**config.mk**
```make
export PLATFORM = asap7
export DESIGN_NAME = wave_gen_multi
export DESIGN_NICKNAME = d
export VERILOG_FILES = /design/src/rtl/wave_gen_multi.sv
export SDC_FILE = /design/constraint.sdc
export NUM_CORES = 1
export LEC_CHECK = 0
export ABC_AREA = 1
export CAP_MARGIN = 20
export CORE_ASPECT_RATIO = 0.5
export CORE_MARGIN = 1.2
export CORE_UTILIZATION = 35
export CORNER = BC
export DETAILED_ROUTE_END_ITERATION = 7
export DONT_BUFFER_PORTS = 1
export MAX_ROUTING_LAYER = M5
export PLACE_DENSITY = 0.51
export SLEW_MARGIN = 15
export SYNTH_ARGS = -nofsm -noshare
export SYNTH_HDL_FRONTEND = slang
export SYNTH_SLANG_ARGS = --single-unit
export TNS_END_PERCENT = 20
```
**constraint.sdc**
```tcl
# times in ps, capacitances in fF
create_clock -name clk -period 270 [get_ports clk]
set_input_delay 13.5 -clock clk [delete_from_list [all_inputs] [get_ports clk]]
set_output_delay 13.5 -clock clk [all_outputs]
set_load 5 [all_outputs]
```
**src/rtl/wave_gen_multi.sv**
```systemverilog
`default_nettype none
// ============================================================================
// Module   : wave_gen_multi
// Purpose  : Prescaled phase-accumulator waveform generator with four shapes,
//            half-amplitude select, burst length and abort.
// Revision : 1.0
// ============================================================================
module wave_gen_multi #(
    parameter int OUT_W = 8,
    parameter int DIV_W = 10,
    parameter int CNT_W = 8
) (
    input  logic             clk,
    input  logic             rst,
    input  logic             init,
    input  logic [DIV_W-1:0] sw,
    input  logic [1:0]       mode,
    input  logic             sel,
    input  logic [CNT_W-1:0] cycles,
    input  logic             start,
    input  logic             stop,
    output logic [OUT_W-1:0] out,
    output logic             busy,
    output logic             period_tick,
    output logic             done
);

    localparam int HALF = OUT_W / 2;
    localparam logic [OUT_W-1:0] c_STAIR_MASK = {{(OUT_W-HALF){1'b1}}, {HALF{1'b0}}};

    typedef enum logic [0:0] {
        S_IDLE = 1'b0,
        S_RUN  = 1'b1
    } state_t;

    state_t           r_state;
    logic [DIV_W-1:0] r_div;
    logic [DIV_W-1:0] r_pre;
    logic [OUT_W-1:0] r_phase;
    logic [1:0]       r_mode;
    logic             r_sel;
    logic [CNT_W-1:0] r_cyc;
    logic [CNT_W-1:0] r_pcount;
    logic [OUT_W-1:0] r_out;
    logic             r_busy;
    logic             r_tick;
    logic             r_done;

    logic             w_step;
    logic             w_wrap;
    logic [CNT_W-1:0] w_pcount_nxt;
    logic             w_burst_end;
    logic [OUT_W-1:0] w_lin;
    logic [OUT_W-1:0] w_wave;
    logic [OUT_W-1:0] w_sample;

    assign w_step       = (r_pre == r_div);
    assign w_wrap       = w_step && (r_phase == '1);
    assign w_pcount_nxt = r_pcount + 1'b1;
    assign w_burst_end  = w_wrap && (r_cyc != '0) && (w_pcount_nxt == r_cyc);
    assign w_lin        = {r_phase[OUT_W-2:0], 1'b0};

    always_comb begin
        w_wave = r_phase;
        case (r_mode)
            2'b00:   w_wave = r_phase;
            2'b01:   w_wave = r_phase[OUT_W-1] ? ~w_lin : w_lin;
            2'b10:   w_wave = {OUT_W{~r_phase[OUT_W-1]}};
            default: w_wave = r_phase & c_STAIR_MASK;
        endcase
    end

    assign w_sample = r_sel ? (w_wave >> 1) : w_wave;

    always_ff @(posedge clk) begin
        if (rst) begin
            r_state  <= S_IDLE;
            r_div    <= '0;
            r_pre    <= '0;
            r_phase  <= '0;
            r_mode   <= '0;
            r_sel    <= 1'b0;
            r_cyc    <= '0;
            r_pcount <= '0;
            r_out    <= '0;
            r_busy   <= 1'b0;
            r_tick   <= 1'b0;
            r_done   <= 1'b0;
        end else begin
            r_tick <= 1'b0;
            r_done <= 1'b0;
            case (r_state)
                S_IDLE: begin
                    r_out  <= '0;
                    r_busy <= 1'b0;
                    if (init) begin
                        r_div <= sw;
                    end
                    if (start && !stop) begin
                        r_state  <= S_RUN;
                        r_phase  <= '0;
                        r_pre    <= '0;
                        r_pcount <= '0;
                        r_mode   <= mode;
                        r_sel    <= sel;
                        r_cyc    <= cycles;
                        r_busy   <= 1'b1;
                    end
                end
                S_RUN: begin
                    // Sample uses the pre-edge phase, so out trails phase by one clock.
                    r_out <= w_sample;
                    if (w_step) begin
                        r_pre   <= '0;
                        r_phase <= r_phase + 1'b1;
                    end else begin
                        r_pre <= r_pre + 1'b1;
                    end
                    if (w_wrap) begin
                        r_tick   <= 1'b1;
                        r_mode   <= mode;
                        r_sel    <= sel;
                        r_pcount <= w_pcount_nxt;
                    end
                    if (w_burst_end || stop) begin
                        r_state <= S_IDLE;
                        r_busy  <= 1'b0;
                        r_out   <= '0;
                        r_done  <= w_burst_end;
                    end
                end
                default: r_state <= S_IDLE;
            endcase
        end
    end

    assign out         = r_out;
    assign busy        = r_busy;
    assign period_tick = r_tick;
    assign done        = r_done;

endmodule
`default_nettype wire

```
==> out/metrics.cfg, run 1 <==
[status]
status = completed

[setup_path]
cp.arrival_ps = 294
endpoint_kind = register
path_cells = NOR3x1 > NAND3x1 > NOR3x1 > INVx1 > NOR2x1 > AOI21x1 > BUFx3 > OAI21x1 > BUFx2 > AOI21x1 > BUFx2
critPathLaunchType = register
cp_top_family = simple AND/OR/NAND/NOR gates
cpPeakStageDelay_ps = 53
critPathKind = reg -> reg
path_buf_inv = 4
crit_slowest_cell = DFFHQNx1
critPathMaxFanout = 7
cp.required_ps = 309

[logic_synthesis]
netlist_top_cells_area = DFFHQNx1, NAND2x1, NOR2x1
yosysTopAreaCell = DFFHQNx1
yosysSeqAreaShare_pct = 35.3
syn_area_um2 = 48.7
synth-seq-cells = 59
yosys_warnings = 1
synth_cells = 392
synth_nets = 418
syn_area_per_cell_um2 = 0.124
synth_cell_types = 24
synth_top_area_share_pct = 35.3

[drt]
wire_per_inst_um = 1.67
drtIter0Drc = 43
routed_wl_um = 889
remaining_drc_errors = 0
drt_pass1_iterations = 4
avgViaCountPerCell = 6.11
drt.antenna.violating_nets = 0
dr_total_vias = 3251

[clock_tree]
path_clk_slew_ps = 17
tritoncts = built
root_buffer = BUFx4
cts_buffer_depth = 2
htreeDepth = 3
cts_buffers = 9
cts_sinks = 59
cts_resized = 0
cts_setup_buffers = 0
hold_buffers = 68
clk_latency_ps = 47

[sta]
relSlewSlack_pct = 58.6
tightest_slew_ps = 132
slew_violations = 0
grt_setup_unrepaired = no
skew_ps = 3.01
setup_viol = 0
hold_viol = 0
setup-tns-final_ps = 0
post-route-min-period_ps = 255
whs_ps = 1.44
finalCritPeriodShare_pct = 94.5
fmax_mhz = 3920

[die]
core_area_um2 = 135
io_pins = 37
initial_core_util_pct = 36.1
rows = 30
die_w_um = 19.1
die_h_um = 10.7
fp.dieArea_um2 = 205

[final_layout]
fin_util_pct = 42.9
num_antenna_cells = 0
drive_gt1_share_pct = 34.3
final_cell_mix = BUFx2, INVx1, DFFHQNx1
seqCellArea_um2 = 17.2
nets = 493
multi_input_area_um2 = 27.8
area_growth_pct = 18.8
instances_no_fill = 532
n_fill_cell = 650
mostFrequentLayoutCell = BUFx2

[global_route]
grt_busiest_layer = M2
grt_pass1_wl_mm = 1.47
grt_pass1_vias = 3223
use_m2_pct = 13.3
grtUsageTotal_pct = 7.35
grt_use_m4_pct = 2.24
use_m3_pct = 10.5
gr-total-overflow = 0
grt_max_degree = 21

[power_and_ir_drop]
p_leak_nw = 35.8
ir_drop_uv = 4730
p_per_area_nw_per_um2 = 15000

[placement]
gp_congestion = 0.557
portBuffers = 0
hpwl_um = 672
dp_cells = 446

[worst_hold_path]
hp-class = in -> reg

[run]
drv_cap = 0

==> cells by family after synthesis <==
logic type                synth area share [%]
xor gates and xnor gates                  8.56
DFF                                       35.3
AOI/OAI and AO/OA                         20.8
and+or+nand+nor                           27.8
buffers and inverters                     7.51
==> worst min-delay path, cell delays in order <==
cell	delay, ps
BUFx2	10
BUFx2	12
AO22x1	12
BUFx2	12
==> path summary, 6_finish.rpt <==
kind	depth (start not counted)	startpoint	slack, ps	to
setup / recovery	11	r_phase[1]	15	r_sel
hold / removal	4	cycles[6]	1	r_cyc[6]
setup reg to reg	11	r_phase[1]	15	r_sel
hold reg to reg	1	busy	36	busy
==> per-layer routing <==
layer / up-vias / wire length (µm)
M7: - / 0
M6: 0 / 0
M5: 0 / 26
M4: 24 / 48
M3: 107 / 383
M2: 1718 / 431
M1: 1402 / -
==> synth_stat cells, drive strengths merged <==
cell type and instances:
NOR3 5, BUF 12, DFFHQN 59, XNOR2 4
AOI221 1, NOR2 49, OAI21 13, NAND3 6
OR4 2, AO221 5, AOI211 1, AOI21 20
AND2 15, XOR2 22, INV 63, AND3 11
OA21 14, AO21 15, OA211 12, NAND2 55
AO22 8
==> metrics by stage <==
| stage | worst slack, ps | area (µm²) | total power, mW |
|---|---|---|---|
| after global routing | 2.69 | 57.8 | 0.890 |
| after detailed placement | 31.8 | 50.1 | 0.460 |
| after floorplan | 48.9 | 48.7 | 0.452 |
| final | 14.7 | 57.8 | 0.868 |
| after CTS | 17.4 | 57.7 | 0.873 |
| after global placement | 35.5 | 50.1 | 0.459 |
==> state kept, by name, indices dropped and copies added (netlist names) <==
register and count:
r_div 10, r_pre 10, out 8, r_cyc 8, r_pcount 8, r_phase 8, r_mode 2, busy 1
done 1, period_tick 1, r_sel 1, r_state 1
==> layout make-up <==
type / count / share of cell area [%]
inverter: 63 / 4.76
multi-input combinational: 258 / 48.1
tap: 60 / 3.02
timing repair buffer: 76 / 9.73
clock buffer: 14 / 4.31
clock inverter: 2 / 0.302
sequential: 59 / 29.7
==> where the power goes <==
| part | switching (mW) | internal, mW |
|---|---|---|
| clock network | 0.138 | 0.257 |
| logic | 0.0611 | 0.0605 |
| registers | 0.0107 | 0.340 |
| total | 0.210 | 0.658 |
(Power assumes the default switching activity.)
==> run 2, diff against run 1 <==
- HOLD_SLACK_MARGIN: unset -> 10.0
- SKIP_LAST_GASP: unset -> 1
- SLEW_MARGIN: 15 -> 20
==> run 2 against run 1 <==
Against the previous run: clock power barely moved; worst hold slack improved by 8.7 ps; largest cell class unchanged; routed wire length rose by 2.6%; critical endpoint unchanged.
==> out/metrics.cfg, run 2 (synthesis gave the netlist of run 1 again) <==
[status]
status = completed  ; unchanged

[clock_tree]
htreeDepth = 3  ; unchanged
tritoncts = built  ; unchanged
cts_resized = 0  ; unchanged
cts_buffer_depth = 2  ; unchanged
root_buffer = BUFx4  ; unchanged
cts_buffers = 9  ; unchanged
clk_latency_ps = 47  ; about the same
cts_sinks = 59  ; unchanged
path_clk_slew_ps = 17  ; about the same

[drt]
remaining_drc_errors = 0  ; unchanged
routed-wl-m3_um = 401  ; was 383 µm
drtIter0Drc = 35  ; was 43
dr_total_vias = 3357  ; was 3251
routed_wl_um = 912  ; was 889 µm
m2_length_um = 429  ; was 431 µm
drt_pass1_iterations = 4  ; unchanged
drt.antenna.violating_nets = 0  ; unchanged
wire_per_inst_um = 1.65  ; was 1.67 µm
avgViaCountPerCell = 6.06  ; was 6.11
m4_length_um = 53  ; was 48 µm

[global_route]
grt_max_degree = 21  ; unchanged
grt_pass1_vias = 3309  ; was 3223
gr-total-overflow = 0  ; unchanged
grtUsageTotal_pct = 7.51  ; was 7.35%
grt_pass1_wl_mm = 1.50  ; was 1.47 mm

[final_layout]
n_fill_cell = 650  ; unchanged
seqCellArea_um2 = 17.2  ; unchanged
final_cell_mix = BUFx2, INVx1, DFFHQNx1  ; unchanged
top_regs = r_div (10), r_pre (10)  ; unchanged
fin_util_pct = 44.1  ; was 42.9%
mostFrequentLayoutCell = BUFx2  ; unchanged
multi_input_area_um2 = 27.8  ; unchanged
num_antenna_cells = 0  ; unchanged
area_growth_pct = 22.1  ; was 18.8%
final_cell_area_um2 = 59.4  ; was 57.8 µm²
nets = 515  ; was 493
drive_gt1_share_pct = 37.2  ; was 34.3%

[setup_path]
worst_r2r_path_depth = 11  ; unchanged
critPathLaunchType = register  ; unchanged
cp.required_ps = 309  ; about the same
critPathMaxFanout = 7  ; unchanged
cpPeakStageDelay_ps = 53  ; about the same
path_cells = NOR3x1 > NAND3x1 > NOR3x1 > INVx1 > NOR2x1 > AOI21x1 > BUFx3 > OAI21x1 > BUFx2 > AOI21x1 > BUFx2  ; unchanged
r2r-start = r_phase[1]  ; unchanged
crit_slowest_cell = DFFHQNx1  ; unchanged
endpoint_kind = register  ; unchanged
r2r_setup_slack_ps = 15  ; about the same
timing.rr.end = r_sel  ; unchanged
cp.arrival_ps = 295  ; was 294 ps
critPathKind = reg -> reg  ; unchanged

[sta]
tightest_slew_ps = 131  ; was 132 ps
post-route-min-period_ps = 255  ; about the same
skew_ps = 2.96  ; was 3.01 ps
hold_viol = 0  ; unchanged
setup_viol = 0  ; unchanged
grt_setup_unrepaired = no  ; unchanged
slew_violations = 0  ; unchanged
relSlewSlack_pct = 58.9  ; was 58.6%
finalCritPeriodShare_pct = 94.6  ; was 94.5%
setup-tns-final_ps = 0  ; unchanged
fmax_mhz = 3910  ; was 3920 MHz

[worst_hold_path]
hold_end = r_pre[8]  ; was r_cyc[6]
hold_path_depth = 3  ; was 4
hp-class = in -> reg  ; unchanged
min-delay-start = start  ; was cycles[6]

[die]
die_w_um = 19.1  ; unchanged
die_h_um = 10.7  ; unchanged
rows = 30  ; unchanged
core_area_um2 = 135  ; unchanged
fp.dieArea_um2 = 205  ; unchanged
initial_core_util_pct = 36.1  ; unchanged
io_pins = 37  ; unchanged

[power_and_ir_drop]
ir_drop_uv = 4740  ; was 4730 µV
p_leak_nw = 36.8  ; was 35.8 nW
power_uw = 875  ; was 868 µW
p_per_area_nw_per_um2 = 14700  ; was 15000 nW/µm²

[placement]
gp_congestion = 0.557  ; unchanged
hpwl_um = 672  ; unchanged
portBuffers = 0  ; unchanged
placed_cell_area_um2 = 50.1  ; unchanged

[run]
drv_cap = 0  ; unchanged

## run 2: changes by cell type in the layout (fill, tap and decap cells not counted)
cell,delta
BUFx2,+22
## run 2: what timing repair did
item                      4_1_cts  5_1_grt
setup buffers                   0        0
hold endpoints to repair       45        0
hold buffers                   92        0
## run 2: area by class of cell
| type | count | area share, % |
|---|---|---|
| clock buffer | 14 | 4.19 |
| clock inverter | 2 | 0.294 |
| inverter | 63 | 4.64 |
| multi-input combinational | 258 | 46.8 |
| sequential | 59 | 28.9 |
| tap | 60 | 2.94 |
| timing repair buffer | 98 | 12.2 |
## run 2: metrics by stage
stage | hold slack [ps] | setup slack (ps) | std cells
after global routing | 10.5 | 2.71 | 554
after global placement | 9.95 | 35.5 | 446
after detailed placement | 10.8 | 31.8 | 446
after CTS | 10.3 | 17.4 | 554
after floorplan | 16.1 | 48.9 | 392
final | 10.1 | 14.5 | 554
## run 2: worst max-delay path by stage
stage | startpoint | cells past startpoint | slack [ps] | end
final | r_phase[1] | 11 | 15 | r_sel
after global routing | r_phase[2] | 11 | 3 | r_mode[0]
after CTS | r_phase[1] | 11 | 17 | r_sel
after detailed placement | r_pcount[0] | 11 | 32 | out[0]
after global placement | r_pcount[0] | 11 | 35 | out[0]
after floorplan | r_pre[5] | 9 | 49 | r_phase[7]
## run 2: metal layers
layer / GRT usage [%] / up-vias / part of all wire, %
M7: - / - / 0
M6: - / 0 / 0
M5: 1.48 / 0 / 3.0
M4: 2.20 / 26 / 5.8
M3: 11.0 / 116 / 44
M2: 13.4 / 1769 / 47
M1: - / 1446 / -
## run 2: worst max-delay path: cells and delay by family, from the launching register on
| family | cells | cell delay, ps |
|---|---|---|
| and+or+nand+nor | 4 | 78 |
| buffers and inverters | 4 | 70 |
| DFF | 1 | 53 |
| AOI/OAI and AO/OA | 3 | 44 |
## run 2: where the power goes
part           switching (mW)  leakage [nW]  internal, mW
logic                  0.0629          24.7        0.0658
clock network           0.138          2.41         0.257
registers              0.0107          9.66         0.340
total                   0.212          36.8         0.663
